<file path="src/rtl/prog_ctr_seq.sv">
// prog_ctr_seq: program-counter sequencer for the accumulator core.
// Advances the PC once per cycle. It holds the PC on stall and stops on halt.
// A taken branch goes through a one-bubble jump state, in which the
// registered table index addresses the jump-address ROM.
//
//   state  | meaning
//   -------+-------------------------------------------------------------
//   S_IDLE | waiting for start; PC parked at START
//   S_RUN  | fetching; PC advances unless stalled, halted or branching
//   S_JUMP | bubble; ROM sees jump_idx_o, target loaded on leaving
//   S_DONE | program halted; PC points at the halt instruction
module prog_ctr_seq #(
  parameter int unsigned A     = 4,
  parameter int unsigned W     = 10,
  parameter int unsigned START = 0
) (
  input  logic         clk_i,
  input  logic         rst_i,
  input  logic         start_i,
  input  logic         stall_i,
  input  logic         halt_i,
  input  logic         branch_taken_i,
  input  logic [A-1:0] branch_idx_i,
  input  logic [W-1:0] jump_addr_i,
  output logic [A-1:0] jump_idx_o,
  output logic [W-1:0] prog_ctr_o,
  output logic         inst_valid_o,
  output logic         running_o,
  output logic         done_o,
  output logic [15:0]  cycle_cnt_o
);

  typedef enum logic [1:0] {
    S_IDLE = 2'd0,
    S_RUN  = 2'd1,
    S_JUMP = 2'd2,
    S_DONE = 2'd3
  } state_e;

  localparam logic [W-1:0] START_PC = START[W-1:0];

  state_e       state_q, state_d;
  logic [W-1:0] pc_q, pc_d;
  logic [A-1:0] jidx_q, jidx_d;
  logic [15:0]  cnt_q, cnt_d;
  logic         active;

  assign active = (state_q == S_RUN) || (state_q == S_JUMP);

  // State, PC, jump index and cycle counter registers; async reset to IDLE values.
  always_ff @(posedge clk_i or posedge rst_i) begin
    if (rst_i) begin
      state_q <= S_IDLE;
      pc_q    <= START_PC;
      jidx_q  <= '0;
      cnt_q   <= '0;
    end else begin
      state_q <= state_d;
      pc_q    <= pc_d;
      jidx_q  <= jidx_d;
      cnt_q   <= cnt_d;
    end
  end

  // Next-state, PC and counter update; every register holds by default.
  always_comb begin
    state_d = state_q;
    pc_d    = pc_q;
    jidx_d  = jidx_q;
    cnt_d   = cnt_q;

    // The counter runs even while stalled and sticks at all-ones.
    if (active && (cnt_q != 16'hFFFF)) begin
      cnt_d = cnt_q + 16'd1;
    end

    unique case (state_q)
      S_IDLE, S_DONE: begin
        if (start_i) begin
          state_d = S_RUN;
          pc_d    = START_PC;
          cnt_d   = '0;
        end
      end
      S_RUN: begin
        if (stall_i) begin
          state_d = S_RUN;
        end else if (halt_i) begin
          // Halt outranks a same-cycle branch, so the index stays untouched.
          state_d = S_DONE;
        end else if (branch_taken_i) begin
          jidx_d  = branch_idx_i;
          state_d = S_JUMP;
        end else begin
          pc_d = pc_q + {{(W-1){1'b0}}, 1'b1};
        end
      end
      S_JUMP: begin
        if (!stall_i) begin
          pc_d    = jump_addr_i;
          state_d = S_RUN;
        end
      end
      default: begin
        state_d = S_IDLE;
      end
    endcase
  end

  assign jump_idx_o   = jidx_q;
  assign prog_ctr_o   = pc_q;
  assign cycle_cnt_o  = cnt_q;
  assign running_o    = active;
  assign done_o       = (state_q == S_DONE);
  // Only combinational input-to-output path: a stall masks the valid strobe.
  assign inst_valid_o = (state_q == S_RUN) && !stall_i;

endmodule

</file>
<file path="config.mk">
export PLATFORM = ihp-sg13g2
export DESIGN_NAME = prog_ctr_seq
export DESIGN_NICKNAME = d
export VERILOG_FILES = /design/src/rtl/prog_ctr_seq.sv
export SDC_FILE = /design/constraint.sdc
export NUM_CORES = 1
export LEC_CHECK = 0
export ABC_AREA = 0
export ABC_CLOCK_PERIOD_IN_PS = 2500
export BUFFER_PORTS_ARGS = -buffer_cell sg13g2_buf_2
export CELL_PAD_IN_SITES_DETAIL_PLACEMENT = 1
export CELL_PAD_IN_SITES_GLOBAL_PLACEMENT = 1
export CORE_AREA = 24 24 107 172
export DETAILED_ROUTE_END_ITERATION = 10
export DIE_AREA = 0 0 131 196
export PLACE_DENSITY = 0.64
export RECOVER_POWER = 100
export SYNTH_ARGS = -nofsm -noshare
export SYNTH_HDL_FRONTEND = slang
export SYNTH_SLANG_ARGS = --single-unit
export TNS_END_PERCENT = 10
</file>
<file path="constraint.sdc">
create_clock -name clk_i -period 2.5 [get_ports clk_i]
set_clock_uncertainty 0.15 [all_clocks]
set_input_delay 0.5 -clock clk_i [delete_from_list [all_inputs] [get_ports clk_i]]
set_output_delay 0.5 -clock clk_i [all_outputs]
set_load 0.01 [all_outputs]
</file>
* Word level (Yosys, flattened, before mapping)
Index checks and enable logic that the tools add are counted.
** Operators by class
- Multipliers :: 0
- Reduce and logical (&&, ||, !) cells :: 9
- Shift-type cells :: 0
- Equality and inequality tests :: 10
- Multiplexer cells :: 15
- Bitwise gates (word level) :: 2
- Order comparisons :: 0
- Divide/modulo/power cells :: 0
- $add $sub $neg :: 2
** Operators by type and width (count)
- 2-to-1 mux 10 bit :: 5
- 2-to-1 mux 16 bit :: 3
- one-hot mux 10 bit (3 select lines) :: 1
- adder 16 x 1 -> 16 bit (second input constant) :: 1
- != test 16 bit (second input constant) :: 1
- adder 10 x 1 -> 10 bit (second input constant) :: 1
- 2-to-1 mux 2 bit :: 5
- != test 2 bit (second input constant) :: 5
- one-hot mux 2 bit (3 select lines) :: 1
- AND reduction 5 bit :: 1
- == test 2 bit (second input constant) :: 2
- != test 4 bit (second input constant) :: 1
- AND reduction 4 bit :: 1
- AND reduction 3 bit :: 1
- == test 2 x 1 -> 1 bit (second input constant) :: 1
- logical AND 1 bit :: 2
- zero test 2 bit :: 1
- inverter 1 bit :: 2
- OR reduction 2 bit :: 1
- zero test 1 bit :: 1
- logical OR 1 bit :: 1
** Word-level totals
- Input bits :: 20
- Memory bits (read-only) :: 0
- Output and inout port bits :: 33
- Memories kept :: 0
- Word-level logic and storage cells :: 42
- Flip-flop bits (word level) :: 32
- Latch bits :: 0
- Memory bits (writable) :: 0

* Depth between registers and ports, before layout
Gate-level depths: netlist of run 1.
- Depth in word-level cells :: 6
- Mapped depth :: 6
- Mapped depth without buffers :: 5

* Least setup slack after synthesis of run 1
No wires, ideal clock.
- Path kind :: input to register
- Start :: in stall_i
- End :: reg pc_q[1], in the netlist prog_ctr_o[1]
- Stages :: 6
- Setup slack :: 977 ps
- Data required time :: 2225 ps
- Library setup time :: 125 ps
- Data arrival time :: 1248 ps
- Buffers on the path :: 2
- Cell sequence :: buf_2 or4_1 and3_1 buf_2 nor4_1 o21ai_1
** Between the ends
- Longest elaborated chain between the ends :: 2
- Elaborated cells between the ends (all ways) :: 3
- Classes of those cells :: eq/ne (2); reduce/logical (1)
** RTL lines
- start, declared :: RTL line 20 : input logic stall_i,
- != test 2 bit (no line)
- AND reduction 5 bit (no line) *
- end signal, assigned :: RTL line 59 : pc_q <= pc_d;
- end, declared :: RTL line 43 : logic [W-1:0] pc_q, pc_d;
Every way passes the cells marked *; elsewhere a longest branch is shown, timed or not.
A chain may end at the register's enable or synchronous reset.

* Worst setup path in the final report of run 1
- Start :: reg state_q[0]
- End :: reg cnt_q[13], in the netlist cycle_cnt_o[13]
** Between the ends
- Longest elaborated chain between the ends :: 6
- Elaborated cells between the ends (all ways) :: 10
- Classes of those cells :: eq/ne (3); mux (3); reduce/logical (4)
** RTL lines
- start, declared :: RTL line 42 : state_e state_q, state_d;
- start signal, assigned :: RTL line 58 : state_q <= state_d;
- == test 2 x 1 -> 1 bit or == test 2 bit (tied branches) :: RTL line 48 : assign active = (state_q == S_RUN) || (state_q == S_JUMP);
- logical OR 1 bit :: RTL line 48
- logical AND 1 bit :: RTL line 73 : if (active && (cnt_q != 16'hFFFF)) begin
- 2-to-1 mux 16 bit :: RTL line 73
- 2-to-1 mux 16 bit :: RTL line 79 : if (start_i) begin
- 2-to-1 mux 16 bit * :: RTL line 77 : unique case (state_q)
- named net cnt_d[13] :: RTL line 45 : logic [15:0] cnt_q, cnt_d;
- end signal, assigned :: RTL line 61 : cnt_q <= cnt_d;
- end, declared :: RTL line 45
The timed path passes the listed nets; every way through them passes the cells marked *.

==> impl_results.md, run 1 <==
- Outcome: completed
- Relative slew slack: 74.8%
- Combinational power share: 28.8%
- Worst skew pair latency: 0.17 ns
- Crit path largest cell delay: 0.57 ns
- First-pass GRT wire length: approximately 14000 um
- Area post-placement: around 4000 um2
- Sequential share of the synthesized area: 44.7%
- RSZ-0062 raised after global routing: false
- Hold Vio Cnt, Final: 0
- Crit path max-delay family: simple AND/OR/NAND/NOR gates
- Pre-CTS setup slack: 0.684 ns
- Share of cells above drive strength 1: 9.40%
- Final Max Slew Viols: 0
- Largest cells by area after synthesis: dfrbpq_1 45%, mux2_1 7.8%, a21oi_1 6.7%
- Setup ws final: 0.827 ns
- Iteration-0 DRC Markers: 73
- Pint: 0.00138 W
- Synth unique cells: 27
- Mapped Nets: 249
- Synth Register Bits: 32
- Switching pwr: 0.000605 W
- Post-Synthesis Cells: 229
- TritonCTS clock tree: built
- Drt via density: 6.39
- Number of remaining DRC errors: 0
- Hold_buf cts: 0
- Clk root buf: buf_8
- Synth area leader: dfrbpq_1
- Max-fanout violation count: 0
- Fmax: 598 MHz
- Total grt overflow: 0
- Cell row count: 38
- Synth top area share: 44.7%
- Syn_area_per_cell: 15.3 um2
- Critical path type: register to register
- Buffers on Ports: 52
- Area Overhead vs Synth: 18.9%
- Worst vdd ir: 2.32 mV
- Die Y-Extent: 196 um
- Number of global-route vias before repair: 1935
- NumNets Final: 320
- Clock network power share: between 20% and 30%
- Yosys warns: 1
- Critical path, cell by cell: xnor2_1 -> nor4_1 -> nand3_1 -> mux2_1
- Slowest CP cell: nor4_1
- Initial DRT Pass Iterations: 4
- Fillers: a little under 900
- Sw Share: 30.5%
- Worst-margin pin slew: 0.633 ns
- Fin crit share: 66.9%
- # Post-CTS Setup Buffers: 0
- Worst path bufs/invs: 0
- Die X: 131 um
- WP data required: 2.40 ns
- Clk slew on worst S/H paths: about 0.03 ns
- Num tapcells: 0
- CP Capture Type: register
- Largest net degree at the start of global routing: 9
- Startpoint Class: register
- Global placement routability congestion: a little over 0.5
- Post-Syn Area: 3510 um2
- Starting density of the core: 29.6%
- Total CTS buffers: 9
- Final core occ: a little over a third
- Die area: 25700 um2
- Via count: 1905
- Tmin final: 1.67 ns
- Sequential power share: roughly half
- CTS sink count: 32
- Routed WL per cell: 30.9 um
- Setup TNS: 0 ns
- Initial antenna violation count: 0
- Crit Path Max Fanout: 8
- Core area: 11900 um2
- Pwr/cell area: 476 nW/um2
- Drt total wl: roughly 9200 um
- Leak pwr: 471 nW
- H-tree depth: 3
- Detail Route Antenna Nets: 0
- CTS resizes: 0
- Max-cap viol count: 0
- Boundary Pins: 53
- Bufs on Longest Clock Path: 2
- CP Data Arrival Time: about 1.6 ns
- Cell area after layout: between 4000 and 5000 um2
- HP Class: register to register
- # setup viols final: 0
- Antenna Diode Count: 0
- Gr usage total: 5.03%
- DPL Wire Length: between 7000 and 8000 um
-- power by group through the flow --
stage	clock (W)	combinational, W	sequential [W]
4_1_cts	0.000426	0.000618	0.00100
3_5_place_dp	0	0.000612	0.00101
3_3_place_gp	0	0.000607	0.00101
5_1_grt	0.000442	0.000653	0.00102
2_1_floorplan	0	0.000318	0.00102
6_report	0.000413	0.000571	0.00100
-- synth_stat cells --
| cell type | n |
|---|---|
| a21o_1 | 1 |
| a21oi_1 | 26 |
| a221oi_1 | 4 |
| a22oi_1 | 7 |
| and2_1 | 15 |
| and3_1 | 6 |
| and4_1 | 4 |
| buf_1 | 6 |
| buf_2 | 4 |
| dfrbpq_1 | 32 |
| inv_1 | 17 |
| mux2_1 | 15 |
| nand2_1 | 14 |
| nand2b_1 | 2 |
| nand3_1 | 11 |
| nand4_1 | 12 |
| nor2_1 | 18 |
| nor2_2 | 1 |
| nor2b_1 | 4 |
| nor3_1 | 3 |
| nor4_1 | 4 |
| nor4_2 | 1 |
| o21ai_1 | 13 |
| or2_1 | 4 |
| or3_1 | 1 |
| or4_1 | 3 |
| xnor2_1 | 1 |
-- routing by layer --
layer | GRT usage, % | share of wire, % | wire length, um | up-vias
Metal5 | 0 | 0 | 0 | -
Metal4 | 0.195 | 1.5 | 140 | 0
Metal3 | 6.58 | 39 | 3570 | 18
Metal2 | 14.3 | 60 | 5510 | 898
Metal1 | - | - | - | 989
-- kinds of logic after synthesis --
kind of cell	Yosys count	share of synthesized area, %
flops	32	44.7
compound gates	51	14.3
xor+xnor	1	0.413
mux	15	7.75
buf+inv	27	4.91
simple gates	103	28.0
-- area by class of cell --
type	instances	area [um2]	area share, %
Timing Repair Buffer	70	541	13.0
Clock buffer	9	212	5.09
Multi-Input combinational cell	170	1760	42.2
Inverter	17	92.5	2.22
Sequential cell	32	1570	37.6
-- flip-flops by register name (all words and copies together), names as in the netlist --
register,flops
prog_ctr_o,10
state_q,2
cycle_cnt_o,16
jump_idx_o,4
-- cells in the final DEF (no fill, tap or decap), types with 9 or more instances in the layout --
master,Yosys,layout
inv_1,17,17
o21ai_1,13,13
nand3_1,11,11
mux2_1,15,15
and2_1,15,15
a21oi_1,26,26
nor2_1,18,18
nand2_1,14,14
buf_8,0,9
buf_1,6,52
nand4_1,12,12
buf_2,4,18
dfrbpq_1,32,32
-- worst reg2reg max path, stage by stage, from the launching register on --
cell      delay (ns)
dfrbpq_1        0.26
xnor2_1         0.20
nor4_1          0.57
nand3_1         0.21
mux2_1          0.17
-- path summary, 6_finish.rpt --
kind                                                start                         to  slack (ns)  cells past startpoint
worst max-delay path               state_q[0]$_DFFE_PP0P_  cycle_cnt_o[13]$_DFF_PP0_        0.83                      4
worst min-delay path            jump_idx_o[0]$_DFFE_PP0P_  jump_idx_o[0]$_DFFE_PP0P_        0.16                      1
worst max register to register     state_q[0]$_DFFE_PP0P_  cycle_cnt_o[13]$_DFF_PP0_        0.83                      4
worst min register to register  jump_idx_o[0]$_DFFE_PP0P_  jump_idx_o[0]$_DFFE_PP0P_        0.16                      1
max in group asynchronous                           rst_i  cycle_cnt_o[10]$_DFF_PP0_        1.18                      4
min in group asynchronous                           rst_i  jump_idx_o[3]$_DFFE_PP0P_        0.48                      2
-- stage by stage --
stage	hold slack (ns)	instances	total power [W]
floorplan	0.166	229	0.00134
global placement	0.160	289	0.00161
detailed placement	0.162	289	0.00162
CTS	0.170	298	0.00205
global route	0.174	298	0.00211
finish	0.163	298	0.00198
Power figures use the tool's default switching activity.
==> run 2, diff against run 1 <==
- ABC_CLOCK_PERIOD_IN_PS: 2500 -> 1700
- clock period: 2.5 -> 1.7 ns (I/O delays scaled with it)
==> impl_results.md, run 2 (synthesized netlist as in run 1, its figures left out) <==
- Outcome: completed
- Max-fanout violation count: 0 (unchanged)
- Fmax: 688 MHz (+15%)
- Switching pwr: 0.000891 W (+47%)
- Worst skew pair latency: 0.17 ns (about the same)
- CP dominant cell by count: buf_1
- Drt total wl: 9130 um (-0.95%)
- Number of global-route vias before repair: 1954 (+0.98%)
- Fin crit share: 85.4% (+19 points)
- CP Data Arrival Time: 1.35 ns (-0.22 ns)
- TritonCTS clock tree: built
- Worst r2r dst: prog_ctr_o[1]$_DFFE_PP0P_
- Crit path largest cell delay: 0.22 ns (-0.35 ns)
- Pint: 0.00205 W (+48%)
- Via count: 1856 (-2.6%)
- Die area: 25700 um2 (unchanged)
- Total CTS buffers: 9 (unchanged)
- Final Max Slew Viols: 0 (unchanged)
- Num tapcells: 0 (unchanged)
- Startpoint Class: register
- DPL Wire Length: 7450 um (+1.5%)
- WP data required: 1.60 ns (-0.80 ns)
- Boundary Pins: 53 (unchanged)
- Global placement routability congestion: 0.513 (-0.66%)
- Initial antenna violation count: 0 (unchanged)
- Iteration-0 DRC Markers: 84 (+15%)
- Die Y-Extent: 196 um (unchanged)
- Largest net degree at the start of global routing: 9 (unchanged)
- Worst hold stages: 1 (unchanged)
- H-tree depth: 3 (unchanged)
- Setup TNS: 0 ns (unchanged)
- Setup ws final: 0.247 ns (-0.580 ns)
- CTS sink count: 32 (unchanged)
- R2R Setup Slk: 0.25 ns (-0.58 ns)
- Gr usage total: 5.07% (+0.043 points)
- Routed WL per cell: 30.0 um (-2.9%)
- Most common cell after layout, fill and taps aside: buf_1
- Buffers on Ports: 52 (unchanged)
- Critical path type: register to register
- Cell row count: 38 (unchanged)
- Placed cells: 293 (+1.4%)
- Die X: 131 um (unchanged)
- Detail Route Antenna Nets: 0 (unchanged)
- Most frequent cells in the layout: 57 x buf_1, 32 x dfrbpq_1, 26 x a21oi_1, 19 x buf_2, 18 x nor2_1
- Sw Share: 30.3% (-0.18 points)
- Clock network power share: 20.6% (-0.2 points)
- Core area: 11900 um2 (unchanged)
- Critical path, cell by cell: buf_1 -> or4_1 -> and3_1 -> buf_1 -> nor4_1 -> o21ai_1
- CP Capture Type: register
- Leak pwr: 466 nW (-1.1%)
- Number of remaining DRC errors: 0 (unchanged)
- Starting density of the core: 29.6% (unchanged)
- Clk slew on worst S/H paths: 0.03 ns (about the same)
- Clk root buf: buf_8
- Pre-CTS setup slack: 0.195 ns (-0.489 ns)
- Hold Path End: jump_idx_o[3]$_DFFE_PP0P_
- Share of cells above drive strength 1: 9.87% (+0.47 points)
- CTS resizes: 0 (unchanged)
- Finished Layout Cells: 304 (+2.0%)
- Worst vdd ir: 4.88 mV (+110%)
- Hold slack: 0.162 ns (-0.000138 ns)
- R2R depth: 6 (+2)
- Final core occ: 35.7% (+0.47 points)
- Relative slew slack: 86.5% (+12 points)
- Drt via density: 6.11 (-4.5%)
- Antenna Diode Count: 0 (unchanged)
- Bufs on Longest Clock Path: 2 (unchanged)
- Worst path bufs/invs: 2 (+2)
- Crit Path Max Fanout: 8 (unchanged)
- Fillers: 888 (+0.23%)
- Sequential power share: 49.7% (-0.7 points)
- # setup viols final: 0 (unchanged)
- Max-cap viol count: 0 (unchanged)
- Hold Vio Cnt, Final: 0 (unchanged)
- Crit path max-delay family: simple AND/OR/NAND/NOR gates
- Initial DRT Pass Iterations: 4 (unchanged)
- Slowest CP cell: dfrbpq_1
- Max FFs per register: 16 (unchanged)
- Pwr/cell area: 695 nW/um2 (+46%)
- Crit path from: state_q[1]$_DFFE_PP0P_
- Tmin final: 1.45 ns (-0.220 ns)
- First-pass GRT wire length: 14100 um (+1.4%)
- Area Overhead vs Synth: 20.5%
- Total grt overflow: 0 (unchanged)
- RSZ-0062 raised after global routing: false
- NumNets Final: 326 (+1.9%)
- Worst-margin pin slew: 0.340 ns (-0.293 ns)
- HP Class: register to register
- HP Start: jump_idx_o[3]$_DFFE_PP0P_
- RR Startpoint: state_q[1]$_DFFE_PP0P_
- Combinational power share: 29.7% (+0.9 points)
run 2: cell count changes in the layout (fill, tap and decap cells not counted), sizes merged:
cell / previous run / this run
buf: 79 / 85
run 2: worst max-delay path by stage:
stage	to	slack, ns	cells after the start
after floorplan	prog_ctr_o[1]$_DFFE_PP0P_	0.34	6
after global placement	prog_ctr_o[1]$_DFFE_PP0P_	0.20	6
after detailed placement	prog_ctr_o[1]$_DFFE_PP0P_	0.20	6
after CTS	running_o	0.10	4
after global routing	running_o	0.1	4
final	prog_ctr_o[1]$_DFFE_PP0P_	0.25	6
run 2: what timing repair did:
action	in CTS	in global routing
setup buffers	0	2
hold buffers	0	0
setup endpoints to repair	0	1
endpoints found under the hold margin	0	0
run 2: power groups by stage:
| stage | Combinational [W] | Sequential (W) | Clock (W) |
|---|---|---|---|
| after floorplan | 0.000468 | 0.00151 | 0 |
| after global placement | 0.000915 | 0.00147 | 0 |
| after detailed placement | 0.000922 | 0.00148 | 0 |
| after CTS | 0.000928 | 0.00147 | 0.000615 |
| after global routing | 0.000996 | 0.00149 | 0.000650 |
| final | 0.000872 | 0.00146 | 0.000604 |
run 2: area by class of cell:
class,count,area (um2),area share [%]
Inverter,17,92.5,2.19
Multi-Input combinational cell,170,1770,41.9
Sequential cell,32,1570,37.1
Timing Repair Buffer,76,586,13.9
Clock buffer,9,212,5.02
run 2: metrics by stage:
stage	instance area (um2)	power (W)
2_1_floorplan	3510	0.00197
3_3_place_gp	4060	0.00239
3_5_place_dp	4060	0.00240
4_1_cts	4270	0.00301
5_1_grt	4230	0.00314
6_report	4230	0.00294
run 2: per-layer routing:
metal   routed length, um  track usage (%)
Metal5                  0                0
Metal4                 59           0.0711
Metal3               3470             6.69
Metal2               5600             14.5
==> run 3, diff against run 2 <==
- PLACE_DENSITY: 0.64 -> 0.7
==> impl_results.md, run 3 (synthesized netlist as in run 1, its figures left out) <==
- Outcome: completed
- Die X: 131 um (unchanged)
- Setup TNS: 0 ns (unchanged)
- HP Class: register to register
- WL Metal3: 3650 um (+5.2%)
- CP Capture Type: primary output
- Crit path largest cell delay: 0.27 ns (+0.05 ns)
- Initial DRT Pass Iterations: 4 (unchanged)
- Max FFs per register: 16 (unchanged)
- Slowest CP cell: dfrbpq_1
- Via count: 1926 (+3.8%)
- Clk slew on worst S/H paths: 0.03 ns (about the same)
- Area Overhead vs Synth: 20.8%
- Boundary Pins: 53 (unchanged)
- H-tree depth: 3 (unchanged)
- Worst hold stages: 1 (unchanged)
- Number of global-route vias before repair: 2085 (+6.7%)
- Fillers: 899 (+1.2%)
- Die Y-Extent: 196 um (unchanged)
- Tmin final: 1.54 ns (+0.0847 ns)
- DPL Wire Length: 7370 um (-1.0%)
- RSZ-0062 raised after global routing: false
- Critical path, cell by cell: xnor2_1 -> inv_1 -> buf_1 -> buf_1
- Worst path bufs/invs: 3 (+1)
- Max-fanout violation count: 0 (unchanged)
- Number of remaining DRC errors: 0 (unchanged)
- Max-cap viol count: 0 (unchanged)
- PnR Total Power: 0.00294 W (about the same)
- CTS resizes: 0 (unchanged)
- HP Start: jump_idx_o[3]$_DFFE_PP0P_
- Fmax: 650 MHz (-5.5%)
- NumNets Final: 328 (+0.61%)
- Detail Route Antenna Nets: 0 (unchanged)
- Gr usage total: 5.02% (-0.054 points)
- Num tapcells: 0 (unchanged)
- Leak pwr: 462 nW (-0.90%)
- CTS sink count: 32 (unchanged)
- Fin crit share: 90.4% (+5.0 points)
- Final core occ: 35.8% (+0.092 points)
- Crit path max-delay family: buffers and inverters
- Wire length on Metal2: 5330 um (-4.8%)
- Clk root buf: buf_8
- R2R Setup Slk: 0.24 ns (about the same)
- Iteration-0 DRC Markers: 116 (+38%)
- # Post-CTS Setup Buffers: 0 (unchanged)
- Starting density of the core: 29.6% (unchanged)
- Die area: 25700 um2 (unchanged)
- Relative slew slack: 86.9% (+0.48 points)
- First-pass GRT wire length: 14200 um (+0.71%)
- WP data required: 1.21 ns (-0.39 ns)
- Metal4 wire len: 39 um (-34%)
- Startpoint Class: register
- Worst-margin pin slew: 0.328 ns (-0.0121 ns)
- Area post-placement: 4100 um2 (+0.80%)
- Antenna Diode Count: 0 (unchanged)
- R2R depth: 4 (-2)
- Total grt overflow: 0 (unchanged)
- Drt total wl: 9020 um (-1.2%)
- Worst skew pair latency: 0.17 ns (about the same)
- Buffers on Ports: 52 (unchanged)
- Cell area after layout: 4240 um2 (+0.26%)
- RR Startpoint: cycle_cnt_o[6]$_DFF_PP0_
- CP dominant cell by count: buf_1
- Worst r2r dst: cycle_cnt_o[0]$_DFF_PP0_
- TritonCTS clock tree: built
- Share of cells above drive strength 1: 9.48% (-0.39 points)
- Cell row count: 38 (unchanged)
- Hold_buf cts: 0 (unchanged)
- Initial antenna violation count: 0 (unchanged)
- Worst vdd ir: 3.43 mV (-30%)
- Largest net degree at the start of global routing: 9 (unchanged)
- Critical path type: register to primary output
- Routed WL per cell: 29.5 um (-1.9%)
- Drt via density: 6.29 (+3.1%)
- Bufs on Longest Clock Path: 2 (unchanged)
- CP Data Arrival Time: 1.05 ns (-0.30 ns)
- Most common cell after layout, fill and taps aside: buf_1
- Hold slack: 0.162 ns (-0.000713 ns)
- Hold Vio Cnt, Final: 0 (unchanged)
- Pwr/cell area: 693 nW/um2 (-0.24%)
- Global placement routability congestion: 0.528 (+2.9%)
- Hold Path End: jump_idx_o[3]$_DFFE_PP0P_
- Most frequent cells in the layout: 59 x buf_1, 32 x dfrbpq_1, 26 x a21oi_1, 19 x nor2_1, 19 x buf_2
- Core area: 11900 um2 (unchanged)
- Crit Path Max Fanout: 8 (unchanged)
- Total CTS buffers: 9 (unchanged)
- Final Max Slew Viols: 0 (unchanged)
- # setup viols final: 0 (unchanged)
[run 3: routing by layer]
metal,GRT usage (%),part of all wire [%],vias to the layer above
Metal2,13.7,59,907
Metal3,7.14,40,13
Metal5,0,0,-
Metal4,0,0.43,0
Metal1,-,-,1006
[run 3: layout make-up]
class / count / area, um2 / share of cell area, %
Inverter: 17 / 92.5 / 2.18
Clock buffer: 9 / 212 / 5.01
Timing Repair Buffer: 78 / 601 / 14.2
Multi-Input combinational cell: 170 / 1770 / 41.7
Sequential cell: 32 / 1570 / 37.0
[run 3: worst max path at each step]
stage                                      start                        end  cells after the start
after floorplan                          stall_i  prog_ctr_o[1]$_DFFE_PP0P_                      6
after global placement                   stall_i  prog_ctr_o[4]$_DFFE_PP0P_                      6
after detailed placement                 stall_i  prog_ctr_o[8]$_DFFE_PP0P_                      6
after CTS                 state_q[0]$_DFFE_PP0P_                  running_o                      4
after global routing      state_q[0]$_DFFE_PP0P_                  running_o                      4
final                     state_q[0]$_DFFE_PP0P_                  running_o                      4
[run 3: power by group]
part	total, W	internal [W]	switching [W]
combinational	0.000875	0.000328	0.000547
clock	0.000604	0.000387	0.000217
sequential	0.00146	0.00133	0.000132
[run 3: per-stage QoR]
step / setup slack [ns] / cells
floorplan: 0.337 / 229
global placement: 0.226 / 297
detailed placement: 0.162 / 297
CTS: 0.172 / 306
global route: 0.0583 / 306
finish: 0.163 / 306
[run 3: worst register-to-register path, stage by stage, from the launching register on]
cell and delay (ns):
dfrbpq_1 0.23, nand4_1 0.20, nor2_1 0.32, nand4_1 0.30
a22oi_1 0.13
